[config.mk]
export PLATFORM = ihp-sg13g2
export DESIGN_NAME = layer_norm_stream
export DESIGN_NICKNAME = d
export VERILOG_FILES = /design/src/rtl/layer_norm_stream.sv
export SDC_FILE = /design/constraint.sdc
export NUM_CORES = 2
export LEC_CHECK = 0
export ABC_AREA = 1
export BUFFER_PORTS_ARGS = -buffer_cell sg13g2_buf_2
export CORE_AREA = 18 18 615 469
export CTS_BUF_LIST = sg13g2_buf_4 sg13g2_buf_8 sg13g2_buf_16
export DETAILED_ROUTE_END_ITERATION = 10
export DIE_AREA = 0 0 633 487
export PLACE_DENSITY = 0.59
export SLEW_MARGIN = 20
export SYNTH_ARGS = -nofsm -noshare
export SYNTH_HDL_FRONTEND = slang
export SYNTH_SLANG_ARGS = --single-unit
[constraint.sdc]
create_clock -name clk -period 63.4 [get_ports clk]
set_input_delay 15.85 -clock clk [delete_from_list [all_inputs] [get_ports clk]]
set_output_delay 15.85 -clock clk [all_outputs]
set_load 0.02 [all_outputs]
[src/rtl/layer_norm_stream.sv]
// Streaming layer normalisation: accepts N signed elements, computes mean,
// population variance and an exact integer standard deviation, then replays
// the buffered vector as ((x - mean) << SCALE_SHIFT) / stddev, saturated.
module layer_norm_stream #(
  parameter int N           = 8,
  parameter int DATA_WIDTH  = 8,
  parameter int ACC_WIDTH   = 32,
  parameter int SCALE_SHIFT = 7
) (
  input  logic                         clk,
  input  logic                         rst,
  input  logic                         in_valid,
  output logic                         in_ready,
  input  logic signed [DATA_WIDTH-1:0] in_data,
  output logic                         out_valid,
  input  logic                         out_ready,
  output logic signed [DATA_WIDTH-1:0] out_data,
  output logic                         out_last,
  output logic                         busy
);

  localparam int IDX_W = (N > 1) ? $clog2(N) : 1;
  localparam int HALF  = ACC_WIDTH / 2;
  localparam int CNT_W = (HALF > 1) ? $clog2(HALF) : 1;

  localparam logic signed [ACC_WIDTH-1:0] N_S      = ACC_WIDTH'(N);
  localparam logic        [ACC_WIDTH-1:0] N_U      = ACC_WIDTH'(N);
  localparam logic signed [ACC_WIDTH-1:0] ACC_ZERO = {ACC_WIDTH{1'b0}};
  localparam logic signed [ACC_WIDTH-1:0] SAT_MAX  = ACC_WIDTH'((2 ** (DATA_WIDTH - 1)) - 1);
  // Two's complement: inverting 2^(W-1)-1 gives -2^(W-1).
  localparam logic signed [ACC_WIDTH-1:0] SAT_MIN  = ~SAT_MAX;
  localparam logic [IDX_W-1:0]            IDX_LAST = IDX_W'(N - 1);
  localparam logic [CNT_W-1:0]            SQ_LAST  = CNT_W'(HALF - 1);

  typedef enum logic [2:0] {
    S_ACCUM = 3'd0,
    S_MEAN  = 3'd1,
    S_VAR   = 3'd2,
    S_SQRT  = 3'd3,
    S_NORM  = 3'd4
  } state_t;

  // Sign-extend one element to accumulator precision.
  function automatic logic signed [ACC_WIDTH-1:0] sext(input logic signed [DATA_WIDTH-1:0] v);
    return {{(ACC_WIDTH - DATA_WIDTH){v[DATA_WIDTH-1]}}, v};
  endfunction

  // Normalise one element; a zero deviation maps every element to zero.
  function automatic logic signed [DATA_WIDTH-1:0] norm_elem(
    input logic signed [DATA_WIDTH-1:0] x,
    input logic signed [ACC_WIDTH-1:0]  mean,
    input logic        [ACC_WIDTH-1:0]  std
  );
    logic signed [ACC_WIDTH-1:0] d;
    logic signed [ACC_WIDTH-1:0] num;
    logic signed [ACC_WIDTH-1:0] q;
    d   = sext(x) - mean;
    num = d <<< SCALE_SHIFT;
    if (std == {ACC_WIDTH{1'b0}}) begin
      q = ACC_ZERO;
    end else begin
      // std never exceeds 2^HALF-1, so reinterpreting it as signed is safe.
      q = num / $signed(std);
    end
    if (q > SAT_MAX) begin
      q = SAT_MAX;
    end else if (q < SAT_MIN) begin
      q = SAT_MIN;
    end else begin
      q = q;
    end
    return q[DATA_WIDTH-1:0];
  endfunction

  state_t                        r_state;
  state_t                        w_state_next;
  logic signed [DATA_WIDTH-1:0]  r_buf [N];
  logic signed [ACC_WIDTH-1:0]   r_sum;
  logic signed [ACC_WIDTH-1:0]   r_mean;
  logic        [ACC_WIDTH-1:0]   r_sumsq;
  // Holds the variance; the square root consumes it two bits per cycle.
  logic        [ACC_WIDTH-1:0]   r_var;
  logic        [ACC_WIDTH-1:0]   r_std;
  logic        [HALF-1:0]        r_sq_rem;
  logic        [HALF-1:0]        r_root;
  logic        [CNT_W-1:0]       r_sq_cnt;
  logic        [IDX_W-1:0]       r_idx;
  logic                          r_in_ready;
  logic                          r_out_valid;
  logic                          r_out_last;
  logic signed [DATA_WIDTH-1:0]  r_out_data;
  logic                          r_busy;

  logic                          w_in_fire;
  logic                          w_out_fire;
  logic                          w_idx_last;
  logic                          w_sq_last;
  logic        [IDX_W-1:0]       w_idx_inc;
  logic signed [ACC_WIDTH-1:0]   w_dev;
  logic        [ACC_WIDTH-1:0]   w_dev_sq;
  logic        [ACC_WIDTH-1:0]   w_sumsq_next;
  logic        [ACC_WIDTH-1:0]   w_var_final;
  logic        [HALF+1:0]        w_sq_rem_sh;
  logic        [HALF+1:0]        w_sq_trial;
  logic                          w_sq_ge;
  logic        [HALF-1:0]        w_root_next;
  logic signed [DATA_WIDTH-1:0]  w_norm_x;
  logic        [ACC_WIDTH-1:0]   w_norm_std;
  logic signed [DATA_WIDTH-1:0]  w_norm_q;

  assign w_in_fire  = in_valid & r_in_ready;
  assign w_out_fire = r_out_valid & out_ready;
  assign w_idx_last = (r_idx == IDX_LAST);
  assign w_sq_last  = (r_sq_cnt == SQ_LAST);
  assign w_idx_inc  = r_idx + IDX_W'(1);

  // Variance step: squared deviation of the current buffered element.
  assign w_dev        = sext(r_buf[r_idx]) - r_mean;
  assign w_dev_sq     = w_dev * w_dev;
  assign w_sumsq_next = r_sumsq + w_dev_sq;
  assign w_var_final  = w_sumsq_next / N_U;

  // Restoring square root: bring down two radicand bits, try (root<<2)|1.
  assign w_sq_rem_sh  = {r_sq_rem, r_var[ACC_WIDTH-1:ACC_WIDTH-2]};
  assign w_sq_trial   = {r_root, 2'b01};
  assign w_sq_ge      = (w_sq_rem_sh >= w_sq_trial);
  assign w_root_next  = {r_root[HALF-2:0], w_sq_ge};

  // Select the element to normalise: element 0 as the root completes, else the next one.
  always_comb begin
    w_norm_x   = r_buf[0];
    w_norm_std = r_std;
    if (r_state == S_SQRT) begin
      w_norm_x   = r_buf[0];
      w_norm_std = {{(ACC_WIDTH - HALF){1'b0}}, w_root_next};
    end else begin
      w_norm_x   = r_buf[w_idx_inc];
      w_norm_std = r_std;
    end
  end

  assign w_norm_q = norm_elem(w_norm_x, r_mean, w_norm_std);

  // State register.
  always_ff @(posedge clk or posedge rst) begin
    if (rst) begin
      r_state <= S_ACCUM;
    end else begin
      r_state <= w_state_next;
    end
  end

  // Next-state logic for the accumulate / statistics / replay sequence.
  always_comb begin
    w_state_next = r_state;
    case (r_state)
      S_ACCUM: begin
        if (w_in_fire && w_idx_last) begin
          w_state_next = S_MEAN;
        end else begin
          w_state_next = S_ACCUM;
        end
      end
      S_MEAN: begin
        w_state_next = S_VAR;
      end
      S_VAR: begin
        if (w_idx_last) begin
          w_state_next = S_SQRT;
        end else begin
          w_state_next = S_VAR;
        end
      end
      S_SQRT: begin
        if (w_sq_last) begin
          w_state_next = S_NORM;
        end else begin
          w_state_next = S_SQRT;
        end
      end
      S_NORM: begin
        if (w_out_fire && w_idx_last) begin
          w_state_next = S_ACCUM;
        end else begin
          w_state_next = S_NORM;
        end
      end
      default: begin
        w_state_next = S_ACCUM;
      end
    endcase
  end

  // Datapath and registered handshake outputs.
  always_ff @(posedge clk or posedge rst) begin
    if (rst) begin
      for (int k = 0; k < N; k++) begin
        r_buf[k] <= {DATA_WIDTH{1'b0}};
      end
      r_sum       <= ACC_ZERO;
      r_mean      <= ACC_ZERO;
      r_sumsq     <= {ACC_WIDTH{1'b0}};
      r_var       <= {ACC_WIDTH{1'b0}};
      r_std       <= {ACC_WIDTH{1'b0}};
      r_sq_rem    <= {HALF{1'b0}};
      r_root      <= {HALF{1'b0}};
      r_sq_cnt    <= {CNT_W{1'b0}};
      r_idx       <= {IDX_W{1'b0}};
      r_in_ready  <= 1'b0;
      r_out_valid <= 1'b0;
      r_out_last  <= 1'b0;
      r_out_data  <= {DATA_WIDTH{1'b0}};
      r_busy      <= 1'b0;
    end else begin
      r_busy <= (w_state_next != S_ACCUM);
      case (r_state)
        S_ACCUM: begin
          // Ready rises one cycle after reset and drops on the final accept.
          r_in_ready <= ~(w_in_fire & w_idx_last);
          if (w_in_fire) begin
            r_buf[r_idx] <= in_data;
            r_sum        <= r_sum + sext(in_data);
            r_idx        <= w_idx_last ? {IDX_W{1'b0}} : w_idx_inc;
          end
        end
        S_MEAN: begin
          // Signed division truncates toward zero.
          r_mean  <= r_sum / N_S;
          r_sumsq <= {ACC_WIDTH{1'b0}};
          r_idx   <= {IDX_W{1'b0}};
        end
        S_VAR: begin
          r_sumsq <= w_sumsq_next;
          if (w_idx_last) begin
            r_var    <= w_var_final;
            r_sq_rem <= {HALF{1'b0}};
            r_root   <= {HALF{1'b0}};
            r_sq_cnt <= {CNT_W{1'b0}};
            r_idx    <= {IDX_W{1'b0}};
          end else begin
            r_idx <= w_idx_inc;
          end
        end
        S_SQRT: begin
          r_var    <= r_var << 2;
          // Before the final step the remainder stays below 2^HALF.
          r_sq_rem <= HALF'(w_sq_ge ? (w_sq_rem_sh - w_sq_trial) : w_sq_rem_sh);
          r_root   <= w_root_next;
          r_sq_cnt <= r_sq_cnt + CNT_W'(1);
          if (w_sq_last) begin
            r_std       <= {{(ACC_WIDTH - HALF){1'b0}}, w_root_next};
            r_out_valid <= 1'b1;
            r_out_data  <= w_norm_q;
            r_out_last  <= 1'b0;
            r_idx       <= {IDX_W{1'b0}};
          end
        end
        S_NORM: begin
          if (w_out_fire) begin
            if (w_idx_last) begin
              r_out_valid <= 1'b0;
              r_out_last  <= 1'b0;
              r_out_data  <= {DATA_WIDTH{1'b0}};
              r_in_ready  <= 1'b1;
              r_sum       <= ACC_ZERO;
              r_idx       <= {IDX_W{1'b0}};
            end else begin
              r_idx       <= w_idx_inc;
              r_out_data  <= w_norm_q;
              r_out_last  <= (w_idx_inc == IDX_LAST);
            end
          end
        end
        default: begin
          r_idx <= {IDX_W{1'b0}};
        end
      endcase
    end
  end

  assign in_ready  = r_in_ready;
  assign out_valid = r_out_valid;
  assign out_data  = r_out_data;
  assign out_last  = r_out_last;
  assign busy      = r_busy;

endmodule

==> impl.org <==
** Outcome
- The run finished with clean final reports.

** Clock network
- Clock sink count :: 259
- In this run, CTS created clock tree buffers numbering 42.
- Hold repair after CTS inserted 0 buffers.
- Clock tree synthesis selected as its root buffer the cell sg13g2_buf_16.
- After clock tree synthesis, the clock-pin slew on the worst setup and hold paths is 0.02 ns.
- In this run, post-CTS repair resized a total of 0 instances.
- The H-tree was split into 3 levels.
- TritonCTS built the clock tree.
- Number of buffers added for setup after CTS :: 0
- Clock Path Buffers :: 3
- Clock latency on the worst-skew pair, taken at its later pin, is 0.29 ns.

** Floorplan
- Initial Util :: 0.397
- Die width :: 633 microns
- Placement Rows :: 119
- Core footprint :: 268000 sq um
- Floorplan die area :: 308000 sq um
- Tap cell instance count :: 0
- Die extent in y :: 487 microns
- I/O pin count :: 24

** Timing
- In this run the tightest slew margin relative to its limit is 0.508.
- The number of pins with negative max-slew slack in the final report came to 0.
- Max Freq :: 0.0200 GHz
- Slew at the pin closest to its max-slew limit :: 1.23 ns
- The number of max-fanout violations in the final report is 0.
- Setup repair after global routing left no endpoint under its margin.
- Clock skew after layout :: 0.0153 ns
- Final count of negative-setup-slack endpoints :: 0
- Setup total negative slack on the finished layout was measured at 0 ns.
- Time the final worst path needs with I/O delays and setup :: 49.99 ns
- In the finished design, the share of the clock period the worst path needs comes to 0.788.
- Hold Fails Final Rpt :: 0

** Run
- Max-cap violations in this run came to 0.

** Finish
- Of the cells placed in the final design, the portion with a size suffix greater than 1 is 0.178.
- In the layout the commonest cells are sg13g2_nand2_1, sg13g2_nor2_1, sg13g2_nand2_2.
- Leaving out fill and tap cells, the most frequent cell in the layout is sg13g2_nand2_1.
- Final antenna diode count :: 0
- Final-stage net count :: 9190
- Count of placed standard cells in the final layout, fillers left out :: 9185
- Area growth, synth to finish :: -6.43%

** Routing
- Overall via count from detail_route :: 56300
- After detailed routing, the average wire length per cell comes to 26.9 microns.
- Number of DRC violations after detailed routing :: 0
- Antenna-violating nets left :: 0
- Dividing the detail-routed via count by the number of cells gives 6.12.
- Before antenna repair, the detailed router went through 5 iterations.
- Number of DRC markers after the initial detailed-route iteration :: 2956
- Aggregate routed wire length :: 247000 microns

** Global route
- Remaining global-route overflow :: 0
- Number of antenna violations at the first check in global routing :: 0
- Entering global routing, the biggest net connects 9 pins.
- Metal2 track utilization from global routing :: 0.195
- The via count of the first global-routing pass is 56400.
- GRT busiest layer :: Metal3
- Metal3 Resource Use GR :: 0.200
- Metal4 layer usage reported by global route :: 0.00317
- The first global-routing pass estimated 374000 microns of wire.
- In the global route stage, overall resource usage came out at 0.100.

** Yosys
- The share of the Yosys chip area taken by registers is 0.119.
- Synth Area per Inst :: 11.5 sq um
- Synthesized instance count :: 9282
- When the netlist entered floorplanning its net count stood at 9294.
- Among all flip-flop cells after synthesis, the most frequent one is sg13g2_dfrbpq_1.
- Synth Cell Area :: 107000 sq um
- Synth warn :: 1
- In this run, distinct cell masters in the synthesized netlist total 44.
- Synthesis inferred 259 register bits.

** Critical path
- Of all nets on the critical path, the largest fanout is 8.
- In this design, the critical path's most frequently occurring cell is sg13g2_nand2_2.
- The critical path contains buffers and inverters numbering 76 combined.
- Critical path capture point type :: flop
- The largest individual stage delay along the critical path comes from the cell sg13g2_a21oi_1.
- Crit path DAT :: 50.15 ns
- Required time of the worst setup path :: 63.57 ns
- Maximum single-stage delay on the critical path :: 0.92 ns
- Type of the setup path with the least slack :: reg -> reg
- The worst setup path is launched from a flop.
- Kind of cell adding the most delay to the critical path :: simple AND/OR/NAND/NOR gates

** Place
- Final GP Congestion :: 0.528
- Half-perimeter wire length after detailed placement :: 210000 microns
- The number of placed instances, taps included, is 9134.
- The count of buffers added on input and output ports is 23.

** Min path
- The path class of the tightest hold or removal check is reg -> reg.
==> worst register-to-register path: cells and delay by family (launching register included) <==
family,cells,stage delay [ns]
muxes,1,0.21
buffers and inverters,76,12.87
and+or+nand+nor,346,29.45
xor gates and xnor gates,7,1.03
DFF,1,0.23
AOI/OAI and AO/OA,34,6.09
==> path summary, 6_finish.rpt <==
path | from | endpoint | slack, ns | cells after the start
hold / removal | r_std[0] | r_std[0] | 0.29 | 2
setup reg to reg | r_state[2] | out_data[6] | 13.41 | 464
hold reg to reg | r_std[0] | r_std[0] | 0.29 | 2
min in group asynchronous | rst | r_sum[2] | 15.87 | 2
setup / recovery | r_state[2] | out_data[6] | 13.41 | 464
max in group asynchronous | rst | r_root[7] | 45.89 | 8
==> sequential cells by signal, indices dropped and copies added (netlist names) <==
register and cells:
r_buf 64, r_sum 32, r_sumsq 32, r_var 32
r_mean 29, r_root 16, r_sq_rem 16, r_std 16
out_data 8, r_sq_cnt 4, r_idx 3, r_state 3
busy 1, in_ready 1, out_last 1, out_valid 1
==> per-layer routing <==
metal | part of all wire | up-vias | routed length (microns)
Metal1 | - | 29100 | -
Metal2 | 0.43 | 25800 | 106000
Metal3 | 0.53 | 1303 | 131000
Metal5 | 0.0035 | - | 858
Metal4 | 0.035 | 64 | 8560
==> area by class of cell <==
cell class              instances  area [sq um]
fillers                     18100        169000
multi-input cells            7534         75600
flip-flops and latches        259         12700
inverters                     901          5930
repair buffers                440          3240
clock buffers                  49          2220
clock inverters                 2          16.3
==> through the flow <==
step | instance area (sq um) | hold WS [ns] | worst slack [ns] | util
2_1_floorplan | 107000 | 0.267 | 28.42 | -
6_report | 99700 | 0.286 | 13.41 | 0.371
5_1_grt | 99700 | 0.311 | 8.65 | 0.371
3_3_place_gp | 97500 | 0.280 | 15.81 | 0.363
3_5_place_dp | 97500 | 0.284 | 14.37 | 0.363
4_1_cts | 99700 | 0.292 | 14.17 | 0.371
==> Yosys cell counts, types with 2 or more instances <==
cell type             count  area, sq um
sg13g2_nand2_1         1273         9240
sg13g2_nor2_1           959         6960
sg13g2_nand2_2          828         9010
sg13g2_xnor2_1          792        11500
sg13g2_inv_1            691         3760
sg13g2_o21ai_1          621         5630
sg13g2_a21oi_1          572         5190
sg13g2_xor2_1           484         7030
sg13g2_nand3_1          482         4370
sg13g2_nor2b_1          271         2460
sg13g2_nor2_2           262         2850
sg13g2_dfrbpq_1         259        12700
sg13g2_nand2b_1         227         2060
sg13g2_buf_1            202         1470
sg13g2_buf_16           136         6170
sg13g2_buf_8            132         3110
sg13g2_a21o_1           125         1590
sg13g2_a21oi_2          117         1700
sg13g2_a22oi_1          116         1260
sg13g2_inv_2            109          791
sg13g2_and2_1            93          844
sg13g2_buf_4             90         1310
sg13g2_inv_4             78          849
sg13g2_nand2b_2          60          871
sg13g2_nor3_1            48          435
sg13g2_nand4_1           47          512
sg13g2_nor2b_2           30          381
sg13g2_buf_2             26          236
sg13g2_nand3b_1          25          318
sg13g2_nor3_2            20          327
sg13g2_and2_2            17          185
sg13g2_or2_1             17          154
sg13g2_inv_8             16          290
sg13g2_a221oi_1          15          218
sg13g2_a21o_2            10          145
sg13g2_inv_16             7          241
sg13g2_mux2_2             6          120
sg13g2_nor4_1             6         65.3
sg13g2_nor4_2             4         87.1
sg13g2_and3_1             3         38.1
sg13g2_dlygate4sd2_1      2         29.0
sg13g2_or2_2              2         21.8
==> cells by family after synthesis <==
group	synth area share
simple gates	0.387
compound gates	0.148
buf+inv	0.171
xor+xnor	0.174
flops	0.119
mux	0.00129
Power is left out: the tool's default activity adds up to more than one toggle a clock period on the data nets, which glitch-free logic cannot reach.
